--- src/rtl/mips_run_ctrl.sv ---
// rtl/mips_run_ctrl.sv - reset/run sequencer for the MIPS core harness
//
// Holds the core in reset for HOLD_CYCLES after controller reset, then counts
// RUN cycles and retired instructions until a halt (halt PC or self-loop) or a
// cycle-budget timeout. Both terminal states are sticky until restart/reset.
//
// Ports:
//   clk        in  rising-edge clock
//   reset      in  asynchronous active-low controller reset
//   restart    in  synchronous pulse, back to HOLD from any state
//   retire     in  core retired one instruction this cycle
//   retire_pc  in  PC of the retired instruction
//   cpu_reset  out active-high reset to the core (high in HOLD)
//   running    out high in RUN
//   done       out high in HALTED
//   timeout    out high in TIMEOUT
//   cycle_cnt  out RUN cycles elapsed
//   retire_cnt out instructions retired in RUN
module mips_run_ctrl #(
   parameter int          HOLD_CYCLES = 50,
   parameter int          CNT_W       = 32,
   parameter int unsigned MAX_CYCLES  = 100000,
   parameter logic [31:0] HALT_PC     = 32'h0000_4ffc,
   parameter int          HALT_REPEAT = 3
) (
   input  logic             clk,
   input  logic             reset,
   input  logic             restart,
   input  logic             retire,
   input  logic [31:0]      retire_pc,
   output logic             cpu_reset,
   output logic             running,
   output logic             done,
   output logic             timeout,
   output logic [CNT_W-1:0] cycle_cnt,
   output logic [CNT_W-1:0] retire_cnt
);

   localparam int HW = (HOLD_CYCLES > 1) ? $clog2(HOLD_CYCLES) : 1;
   localparam int RW = (HALT_REPEAT > 1) ? $clog2(HALT_REPEAT + 1) : 1;

   localparam logic [HW-1:0]    HOLD_LAST = HW'(HOLD_CYCLES - 1);
   localparam logic [HW-1:0]    HOLD_ONE  = HW'(1);
   localparam logic [RW-1:0]    REP_ONE   = RW'(1);
   localparam logic [RW-1:0]    REP_LIMIT = RW'(HALT_REPEAT);
   localparam logic [CNT_W-1:0] CNT_ONE   = CNT_W'(1);
   localparam logic [CNT_W-1:0] CYC_LAST  = CNT_W'(MAX_CYCLES - 1);

   typedef enum logic [1:0] {
      S_HOLD,
      S_RUN,
      S_HALTED,
      S_TIMEOUT
   } state_t;

   state_t           state, state_nxt;
   logic [HW-1:0]    hold_cnt, hold_nxt;
   logic [RW-1:0]    rep_cnt, rep_nxt, rep_upd;
   logic [31:0]      last_pc, last_pc_nxt;
   logic [CNT_W-1:0] cyc_nxt, ret_nxt;
   logic             halt_hit;

   function automatic logic [CNT_W-1:0] sat_inc(input logic [CNT_W-1:0] v);
      return (v == '1) ? v : v + CNT_ONE;
   endfunction

   // Repeat count this retire would produce: a PC change restarts the run of
   // identical PCs at 1.
   always_comb begin
      rep_upd = REP_ONE;
      if (retire_pc == last_pc) begin
         rep_upd = (rep_cnt == '1) ? rep_cnt : rep_cnt + REP_ONE;
      end
   end

   always_comb begin
      halt_hit = 1'b0;
      if (retire) begin
         halt_hit = (retire_pc == HALT_PC) ||
                    ((HALT_REPEAT != 0) && (rep_upd >= REP_LIMIT));
      end
   end

   always_comb begin
      state_nxt   = state;
      hold_nxt    = hold_cnt;
      rep_nxt     = rep_cnt;
      last_pc_nxt = last_pc;
      cyc_nxt     = cycle_cnt;
      ret_nxt     = retire_cnt;

      if (restart) begin
         // Counters keep their values until the next RUN entry.
         state_nxt = S_HOLD;
         hold_nxt  = '0;
      end else begin
         case (state)
            S_HOLD: begin
               if (hold_cnt == HOLD_LAST) begin
                  state_nxt = S_RUN;
                  cyc_nxt   = '0;
                  ret_nxt   = '0;
                  rep_nxt   = '0;
               end else begin
                  hold_nxt = hold_cnt + HOLD_ONE;
               end
            end
            S_RUN: begin
               cyc_nxt = sat_inc(cycle_cnt);
               if (retire) begin
                  ret_nxt     = sat_inc(retire_cnt);
                  rep_nxt     = rep_upd;
                  last_pc_nxt = retire_pc;
               end
               // Halt wins over a timeout in the same cycle.
               if (halt_hit) begin
                  state_nxt = S_HALTED;
               end else if (cycle_cnt == CYC_LAST) begin
                  state_nxt = S_TIMEOUT;
               end
            end
            default: begin
            end
         endcase
      end
   end

   always_ff @(posedge clk or negedge reset) begin
      if (!reset) begin
         state      <= S_HOLD;
         hold_cnt   <= '0;
         rep_cnt    <= '0;
         last_pc    <= '0;
         cycle_cnt  <= '0;
         retire_cnt <= '0;
         cpu_reset  <= 1'b1;
         running    <= 1'b0;
         done       <= 1'b0;
         timeout    <= 1'b0;
      end else begin
         state      <= state_nxt;
         hold_cnt   <= hold_nxt;
         rep_cnt    <= rep_nxt;
         last_pc    <= last_pc_nxt;
         cycle_cnt  <= cyc_nxt;
         retire_cnt <= ret_nxt;
         // Flags are decoded from the next state so they line up with it.
         cpu_reset  <= (state_nxt == S_HOLD);
         running    <= (state_nxt == S_RUN);
         done       <= (state_nxt == S_HALTED);
         timeout    <= (state_nxt == S_TIMEOUT);
      end
   end

endmodule
--- config.mk ---
export PLATFORM = asap7
export DESIGN_NAME = mips_run_ctrl
export DESIGN_NICKNAME = d
export VERILOG_FILES = /design/src/rtl/mips_run_ctrl.sv
export SDC_FILE = /design/constraint.sdc
export NUM_CORES = 1
export LEC_CHECK = 0
export ABC_CLOCK_PERIOD_IN_PS = 910
export BUFFER_PORTS_ARGS = -buffer_cell BUFx4_ASAP7_75t_R
export CORE_MARGIN = 1
export CORE_UTILIZATION = 45
export CORNER = WC
export DETAILED_ROUTE_END_ITERATION = 7
export GPL_TIMING_DRIVEN = 1
export PLACE_DENSITY = 0.7
export SYNTH_ARGS = -nofsm -noshare
export SYNTH_HDL_FRONTEND = slang
export SYNTH_SLANG_ARGS = --single-unit
--- constraint.sdc ---
# times in ps, capacitances in fF
create_clock -name clk -period 910 [get_ports clk]
set_clock_uncertainty 15 [all_clocks]
set_input_delay 45.5 -clock clk [delete_from_list [all_inputs] [get_ports clk]]
set_output_delay 45.5 -clock clk [all_outputs]
set_load 10 [all_outputs]
==> results of run 1 <==
==> where the power goes <==
| part | switching (W) | internal (W) | leakage (nW) |
|---|---|---|---|
| logic | 0.0000118 | 0.0000157 | 1020 |
| registers | 0.00000219 | 0.0000874 | 289 |
| clock network | 0.0000376 | 0.0000213 | 27.0 |
==> worst paths after layout <==
kind                       cells after the start                         end
hold / removal                                 4      rep_cnt[0]$_DFFE_PN0P_
min in group asynchronous                      6         cpu_reset$_DFF_PN1_
setup reg to reg                               7  retire_cnt[20]$_DFFE_PN0P_
hold reg to reg                                1      rep_cnt[0]$_DFFE_PN0P_
max in group asynchronous                      6  retire_cnt[28]$_DFFE_PN0P_
setup / recovery                               7  retire_cnt[20]$_DFFE_PN0P_
==> metrics by stage <==
| stage | total power [W] | cells | area (sq um) | utilization [%] |
|---|---|---|---|---|
| after floorplan | 0.000108 | 801 | 102 | - |
| after global placement | 0.000117 | 979 | 113 | 52.9 |
| after detailed placement | 0.000117 | 979 | 113 | 52.9 |
| after CTS | 0.000178 | 1067 | 120 | 56.1 |
| after global routing | 0.000183 | 1069 | 120 | 56.2 |
| final | 0.000177 | 1069 | 120 | 56.2 |
==> state kept, by name, indices dropped and copies added (netlist names), 2 cells and up <==
| name | flops |
|---|---|
| rep_cnt | 2 |
| state | 2 |
| retire_cnt | 32 |
| cycle_cnt | 32 |
| hold_cnt | 6 |
| last_pc | 32 |
==> per-layer routing <==
layer	track usage (%)	vias to the layer above	share of wire, %
M4	2.12	67	8.4
M1	-	2793	-
M6	0	0	0
M5	2.13	0	2.7
M2	20.8	4103	38
M7	0	-	0
M3	18.5	401	51
==> kinds of logic (layout without fill, tap and decap cells) <==
kind of cell	after synthesis	in the layout	share of synthesized area, %
xor+xnor	51	51	8.43
buf+inv	122	282	6.98
flops	110	110	43.0
simple gates	239	239	23.5
compound gates	169	169	18.1
other cells	1	110	0.0451
==> synth_stat cells <==
cell / count
OAI22x1: 1
OR2x2: 16
AND2x2: 13
BUFx3: 2
AO221x1: 1
AND5x1: 5
OA211x2: 4
OR4x1: 38
DFFASRHQNx1: 110
AOI21x1: 15
INVx1: 86
XOR2x2: 24
AO21x1: 75
NAND2x2: 2
OA21x2: 27
BUFx6f: 5
XNOR2x2: 27
OR3x1: 35
NOR2x1: 51
AO22x1: 1
OR5x1: 16
NAND2x1: 23
AOI22x1: 4
OAI21x1: 35
BUFx2: 29
AND4x1: 16
AO32x1: 4
TIEHIx1: 1
OA31x2: 1
AND3x1: 18
AND2x4: 2
NOR3x1: 4
AO31x2: 1
==> worst max-delay path: stages, from the launching register on <==
cell and delay, ps:
DFFASRHQNx1 128, OR5x1 88, OR5x1 99, OR4x1 86
OR5x1 126, NAND2x2 85, AO21x1 50, OA21x2 36
==> layout make-up <==
type	instances	area share, %
timing repair buffer	180	13.6
multi-input combinational	459	40.5
clock buffer	12	1.06
tie	110	4.01
sequential	110	34.8
tap	108	2.63
inverter	86	3.14
clock inverter	4	0.304
==> repair_timing <==
action / 4_1_cts / 5_1_grt
hold endpoints to repair: 113 / 2
setup buffers: 0 / 0
hold buffers: 72 / 2
==> out/results.tsv, run 1 <==
metric	value	unit
Total GRT Usage	8.92	%
Worst Slack Setup Final	172	ps
clk sink count	110	
Hold Slack	20.9	ps
RSZ-0062 raised after global routing	false	
Root Buffer	BUFx4	
M2 wire length	783	um
Crit Path Class	reg2reg	
Crit path required time	970	ps
Final Hold Fails	0	
Setup TNS	0	ps
Worst-Margin Slew	234	ps
Post-route DRC	0	
largest area contributor in the netlist	DFFASRHQNx1	
worst-path maximum fanout	19	
wire length on M4	173	um
GP Congestion	0.557	
core region area	213	sq um
First-pass DRT Iterations	4	
Worst Hold Class	in2reg	
FMAX	1350	MHz
H-tree levels	3	
number of cell rows	54	
post-synthesis cell type count	33	
Hold Path Origin	retire	
post-DR vias/cell	6.89	
vias in the first global route	6884	
sequential element share of the synthesized area	43.0	%
# nets final	992	
Final period util	81.1	%
max-slew violations	0	
CP Launch Type	register	
status	completed	
first-pass GRT wire length	3300	um
ranking of synthesized cells by area	DFFASRHQNx1, AO21x1, NOR2x1	
Syn Inst Count	692	
LEAKAGE	1330	nW
register area	41.7	sq um
CP startpoint	retire_cnt[10]$_DFFE_PN0P_	
synthesized flop and latch total	110	
critical path arrival	798	ps
synth warn	1	
IR drop worst, VDD	702	uV
Detail Route Antenna Nets	0	
Max-slew headroom	27.0	%
CTS clk-pin slew, worst paths	50	ps
pin count of the biggest net entering global routing	74	
reg2reg setup slack	172	ps
Inserted Clock Buffers	9	
DP Wirelength	1430	um
fillcell total	1204	
Layout area overhead	23.5	%
WL/cell	1.92	um
min Tclk post-route	738	ps
area of the multi-input gates	48.6	sq um
pwr/cell area	1480	nW/um^2
final wirelength	2050	um
die span in x	16.7	um
MaxCap Viol Count	0	
Avg Inst Size Synth	0.140	sq um
ANT cells	0	
Final setup viols	0	
share of cells above drive strength 1	32.6	%
Post-Place Worst Slack	182	ps
Die Span Y	16.7	um
routed via count	7364	
drt initial violations	162	
IO Port Bufs	103	
M3 routed WL	1040	um
most common cell after layout, fill and taps aside	BUFx4	
R2R Path Start	retire_cnt[10]$_DFFE_PN0P_	
io pins	104	
Post-Syn Area	97.1	sq um
starting density of the core	45.5	%
most frequent cells in the layout	BUFx4, DFFASRHQNx1, TIEHIx1	
CP Capture Type	register	
GR Overflow Total	0	
CTS tree	done	
post-synth top area share	43.0	%
die footprint	278	sq um
Skew-Pair Late Insertion Delay	100	ps
clk buf depth	2	
Power figures use the tool's default switching activity.
==> inputs of run 2 (changes only) <==
--- a/config.mk
+++ b/config.mk
@@ -5,14 +5,14 @@
 export SDC_FILE = /design/constraint.sdc
 export NUM_CORES = 1
 export LEC_CHECK = 0
-export ABC_CLOCK_PERIOD_IN_PS = 910
+export ABC_CLOCK_PERIOD_IN_PS = 601
 export BUFFER_PORTS_ARGS = -buffer_cell BUFx4_ASAP7_75t_R
 export CORE_MARGIN = 1
 export CORE_UTILIZATION = 45
 export CORNER = WC
 export DETAILED_ROUTE_END_ITERATION = 7
 export GPL_TIMING_DRIVEN = 1
-export PLACE_DENSITY = 0.7
+export PLACE_DENSITY = 0.72
 export SYNTH_ARGS = -nofsm -noshare
 export SYNTH_HDL_FRONTEND = slang
 export SYNTH_SLANG_ARGS = --single-unit
==> constraint.sdc (replaced) <==
# times in ps, capacitances in fF
create_clock -name clk -period 601 [get_ports clk]
set_clock_uncertainty 15 [all_clocks]
set_input_delay 30.05 -clock clk [delete_from_list [all_inputs] [get_ports clk]]
set_output_delay 30.05 -clock clk [all_outputs]
set_load 10 [all_outputs]
==> run 2 against run 1 <==
Compared with the run above:
- core utilization increased by 2.5 points
- sequential power increased by 51%
- die area did not move
- register-to-register slack lost 170 ps
- flip-flop and latch count did not move
- total power grew 50%
- highest routed layer unchanged
- critical endpoint is now retire_cnt[21]$_DFFE_PN0P_
- clock power increased by 48%
- sequential share of layout area shrank 1.5 points
- critical path depth grew 1
- worst setup slack worse by 170 ps
==> out/results.tsv, run 2 (synthesized netlist as in run 1, its figures left out) <==
metric	value	unit
clk sink count	110	
CP Capture Type	register	
share of cells above drive strength 1	36.8	%
R2R depth	8	
Highest Signal Layer	M5	
drt initial violations	160	
pin count of the biggest net entering global routing	63	
CTS tree	done	
die span in x	16.7	um
IO Port Bufs	103	
MaxCap Viol Count	0	
FMAX	1670	MHz
DP Wirelength	1520	um
Max-slew headroom	50.0	%
starting density of the core	45.5	%
Post-Place Worst Slack	-3.51	ps
die footprint	278	sq um
Final Hold Fails	0	
worst-path maximum fanout	8	
largest registers	cycle_cnt (32), last_pc (32), retire_cnt (32)	
Layout area overhead	28.9	%
most common cell after layout, fill and taps aside	BUFx2	
core region area	213	sq um
most frequent cells in the layout	BUFx2, BUFx4, DFFASRHQNx1, TIEHIx1, INVx1	
Crit Path Class	reg2reg	
M2 wire length	813	um
Min-Delay Path Depth	4	
wire length on M4	188	um
GR Overflow Total	0	
LEAKAGE	1480	nW
vias in the first global route	7029	
post-DR vias/cell	6.80	
Inserted Clock Buffers	9	
WL/cell	1.89	um
Internal Power	0.000184	W
io pins	104	
Root Buffer	BUFx4	
routed via count	7713	
Worst Hold Class	in2reg	
Post-route DRC	0	
Psw	0.0000815	W
CP Launch Type	register	
clk buf depth	2	
Worst-Margin Slew	160	ps
CTS clk-pin slew, worst paths	50	ps
Final setup viols	0	
H-tree levels	3	
Switching Fraction	30.6	%
RSZ-0062 raised after global routing	true	
Crit path required time	660	ps
Worst Slack Setup Final	0.483	ps
First-pass DRT Iterations	5	
Slowest-stage cell, CP	DFFASRHQNx1	
min Tclk post-route	601	ps
sequential power share	51.0	%
Skew-Pair Late Insertion Delay	102	ps
pwr/cell area	2130	nW/um^2
CP most frequent cell	OR5x1	
number of cell rows	54	
Detail Route Antenna Nets	0	
placed cell area	117	sq um
GP Congestion	0.552	
delay of the slowest critical-path stage	101	ps
Total GRT Usage	9.23	%
critical path arrival	660	ps
Clk network pwr share	32.8	%
# nets final	1057	
ANT cells	0	
IR drop worst, VDD	1020	uV
Logic pwr share	16.2	%
M3 routed WL	1090	um
first-pass GRT wire length	3410	um
Finished Cell Area	125	sq um
final wirelength	2140	um
Cell Chain, Critical Path	OR5x1, OR5x1, OR4x1, OR5x1, NAND2x2, BUFx6f, AO21x1, OA21x2	
status	completed	
max-slew violations	0	
Die Span Y	16.7	um
Final period util	99.9	%
run 2: cell count changes in the layout (fill, tap and decap cells not counted), sizes merged:
cell  previous run  this run
INV             90        92
AND2            15        16
BUF            192       254
run 2: stage by stage:
step / cells / hold slack, ps / TNS, ps / power, W / util [%]
2_1_floorplan: 801 / -27.8 / -841 / 0.000164 / -
3_3_place_gp: 1037 / 53.8 / 0 / 0.000176 / 55.0
3_5_place_dp: 1037 / 55.6 / -8.44 / 0.000176 / 55.0
4_1_cts: 1128 / 0.711 / -14.7 / 0.000266 / 58.4
5_1_grt: 1134 / 0.162 / -59.1 / 0.000274 / 58.7
6_report: 1134 / 5.24 / 0 / 0.000266 / 58.7
run 2: metal layers:
layer	vias to the layer above	GRT usage (%)
M1	2924	-
M2	4279	21.9
M3	445	18.9
M4	65	1.98
M5	0	2.24
M6	0	0
M7	-	0
run 2: repair_timing:
item / 4_1_cts / 5_1_grt
setup buffers: 1 / 2
gates cloned: 1 / 0
pin swaps: 5 / 5
hold endpoints to repair: 102 / 4
setup endpoints to repair: 9 / 29
hold buffers: 73 / 4
run 2: power groups by stage:
stage / registers [W] / clock network, W / logic [W]
floorplan: 0.000140 / 0 / 0.0000237
global placement: 0.000140 / 0 / 0.0000356
detailed placement: 0.000140 / 0 / 0.0000358
CTS: 0.000136 / 0.0000875 / 0.0000423
global route: 0.000136 / 0.0000923 / 0.0000453
finish: 0.000136 / 0.0000873 / 0.0000433
run 2: critical path: cells and delay by family (launching register included):
| family | cells | cell delay [ps] |
|---|---|---|
| simple gates | 5 | 355 |
| buf+inv | 1 | 37 |
| flops | 1 | 101 |
| compound gates | 2 | 65 |
run 2: final timing paths:
check / from / endpoint / slack, ps
setup / recovery: retire_cnt[10]$_DFFE_PN0P_ / retire_cnt[21]$_DFFE_PN0P_ / 0.5
hold / removal: retire_pc[22] / last_pc[22]$_DFFE_PN0P_ / 5
setup reg to reg: retire_cnt[10]$_DFFE_PN0P_ / retire_cnt[21]$_DFFE_PN0P_ / 0.5
hold reg to reg: rep_cnt[0]$_DFFE_PN0P_ / rep_cnt[0]$_DFFE_PN0P_ / 67
max in group asynchronous: reset / cpu_reset$_DFF_PN1_ / 477
min in group asynchronous: reset / last_pc[16]$_DFFE_PN0P_ / 16
run 2: area by class of cell:
class	instances	area, sq um
Clock inverter	6	0.569
Inverter	86	3.76
Tap cell	108	3.15
Fill cell	1142	88.2
Timing Repair Buffer	244	21.4
Multi-Input combinational cell	460	48.7
Tie cell	110	4.81
Sequential cell	110	41.7
Clock buffer	10	0.991
==> inputs of run 3 (changes only) <==
--- a/config.mk
+++ b/config.mk
@@ -6,7 +6,7 @@
 export NUM_CORES = 1
 export LEC_CHECK = 0
 export ABC_CLOCK_PERIOD_IN_PS = 601
-export BUFFER_PORTS_ARGS = -buffer_cell BUFx4_ASAP7_75t_R
+export BUFFER_PORTS_ARGS = -buffer_cell BUFx2_ASAP7_75t_R
 export CORE_MARGIN = 1
 export CORE_UTILIZATION = 45
 export CORNER = WC
==> run 3 against run 2 <==
Compared with the run above:
- total power up 2.1%
- die area unchanged
- combinational power down 1%
- core utilization down 0.67 points
- critical endpoint is now retire_cnt[25]$_DFFE_PN0P_
- sequential share of layout area up 0.38 points
- sequential power about the same
- via count up 0.54%
==> out/results.tsv, run 3 (synthesized netlist as in run 1, its figures left out) <==
metric	value	unit
ANT cells	0	
vias in the first global route	7175	
status	completed	
Final period util	99.0	%
Layout area overhead	27.4	%
First-pass DRT Iterations	3	
Inserted Clock Buffers	9	
most frequent cells in the layout	BUFx2, DFFASRHQNx1, TIEHIx1	
Final Hold Fails	0	
Skew-Pair Late Insertion Delay	100	ps
Cell Chain, Critical Path	OR5x1, OR5x1, BUFx2, BUFx2, OR3x1, OR5x1, XNOR2x2, AO32x1	
die footprint	278	sq um
worst-path maximum fanout	4	
share of cells above drive strength 1	38.0	%
CTS tree	done	
Worst Hold Class	in2reg	
CP startpoint	retire_cnt[8]$_DFFE_PN0P_	
GP Congestion	0.574	
R2R depth	8	
post-DR vias/cell	6.73	
Endpoint, Worst Hold	last_pc[21]$_DFFE_PN0P_	
die span in x	16.7	um
clk sink count	110	
WL/cell	1.90	um
CP Launch Type	register	
WP buf/inv	2	
r2r endpoint	retire_cnt[25]$_DFFE_PN0P_	
LEAKAGE	1390	nW
critical path arrival	654	ps
min Tclk post-route	595	ps
final wirelength	2190	um
IO Port Bufs	103	
first-pass GRT wire length	3480	um
Crit path max-delay family	simple AND/OR/NAND/NOR gates	
reg2reg setup slack	6	ps
CTS clk-pin slew, worst paths	45	ps
pin count of the biggest net entering global routing	74	
Finished Layout Cells	1153	
MaxCap Viol Count	0	
R2R Path Start	retire_cnt[8]$_DFFE_PN0P_	
GR Overflow Total	0	
Detail Route Antenna Nets	0	
pwr/cell area	2200	nW/um^2
Worst Slack Setup Final	6.08	ps
clk buf depth	2	
io pins	104	
Max-slew headroom	36.2	%
Root Buffer	BUFx4	
Post-route DRC	0	
Final setup viols	0	
Total GRT Usage	9.42	%
Die Span Y	16.7	um
most common cell after layout, fill and taps aside	BUFx2	
Min-Delay Path Depth	4	
CP most frequent cell	OR5x1	
Slowest-stage cell, CP	DFFASRHQNx1	
placed cell area	115	sq um
routed via count	7755	
DP Wirelength	1550	um
starting density of the core	45.5	%
RSZ-0062 raised after global routing	true	
largest registers	cycle_cnt (32), last_pc (32), retire_cnt (32)	
Post-Place Worst Slack	-3.50	ps
delay of the slowest critical-path stage	100	ps
Hold Slack	5.31	ps
Crit path required time	660	ps
Finished Cell Area	124	sq um
drt initial violations	228	
FMAX	1680	MHz
max-slew violations	0	
Worst-Margin Slew	204	ps
number of cell rows	54	
# nets final	1077	
core region area	213	sq um
H-tree levels	3	
IR drop worst, VDD	945	uV
Hold Path Origin	retire_pc[21]	
Post-Place Cells	1040	
CP Capture Type	register	
Crit Path Class	reg2reg	
## run 3: cell types whose count changed in the layout (fill, tap and decap cells not counted), sizes merged
cell / previous run / this run
BUF: 254 / 277
INV: 92 / 88
## run 3: tightest hold or removal path: cells and delay by family
family                 cells  cell delay [ps]
AOI/OAI and AO/OA          1               29
buffers and inverters      3               87
## run 3: how the worst max path moves through the flow
stage | to | slack [ps] | cells past startpoint
6_report | retire_cnt[25]$_DFFE_PN0P_ | 6 | 8
5_1_grt | retire_cnt[25]$_DFFE_PN0P_ | -7 | 8
4_1_cts | cycle_cnt[8]$_DFFE_PN0P_ | 3 | 7
3_5_place_dp | retire_cnt[27]$_DFFE_PN0P_ | -3 | 8
3_3_place_gp | retire_cnt[26]$_DFFE_PN0P_ | 4 | 8
2_1_floorplan | retire_cnt[7]$_DFFE_PN0P_ | -45 | 9
## run 3: cell type report
type / count / area, sq um
Multi-Input combinational cell: 460 / 48.8
Tap cell: 108 / 3.15
Tie cell: 110 / 4.81
Fill cell: 1165 / 89.7
Clock buffer: 13 / 1.57
Inverter: 86 / 3.76
Timing Repair Buffer: 264 / 19.8
Clock inverter: 2 / 0.160
Sequential cell: 110 / 41.7
## run 3: per-stage QoR
| stage | setup TNS (ps) | utilization [%] | power, W |
|---|---|---|---|
| after floorplan | -841 | - | 0.000164 |
| after global placement | 0 | 53.7 | 0.000174 |
| after detailed placement | -7.04 | 53.7 | 0.000174 |
| after CTS | 0 | 57.7 | 0.000272 |
| after global routing | -39.9 | 58.0 | 0.000280 |
| final | 0 | 58.0 | 0.000272 |
## run 3: power breakdown
group | internal [W] | total (W) | switching, W
registers | 0.000132 | 0.000136 | 0.00000338
clock network | 0.0000390 | 0.0000934 | 0.0000543
logic | 0.0000232 | 0.0000428 | 0.0000185
total | 0.000195 | 0.000272 | 0.0000762
## run 3: what timing repair did
item	4_1_cts	5_1_grt
gates cloned	1	0
setup endpoints to repair	5	30
setup buffers	2	3
pin swaps	1	4
hold buffers	89	3
hold endpoints to repair	114	3
## run 3: layer usage
layer,GRT usage (%),vias up,routed length [um]
M4,2.12,65,185
M5,1.87,0,45
M3,19.6,447,1110
M7,0,-,0
M1,-,2963,-
M2,22.3,4280,850
M6,0,0,0
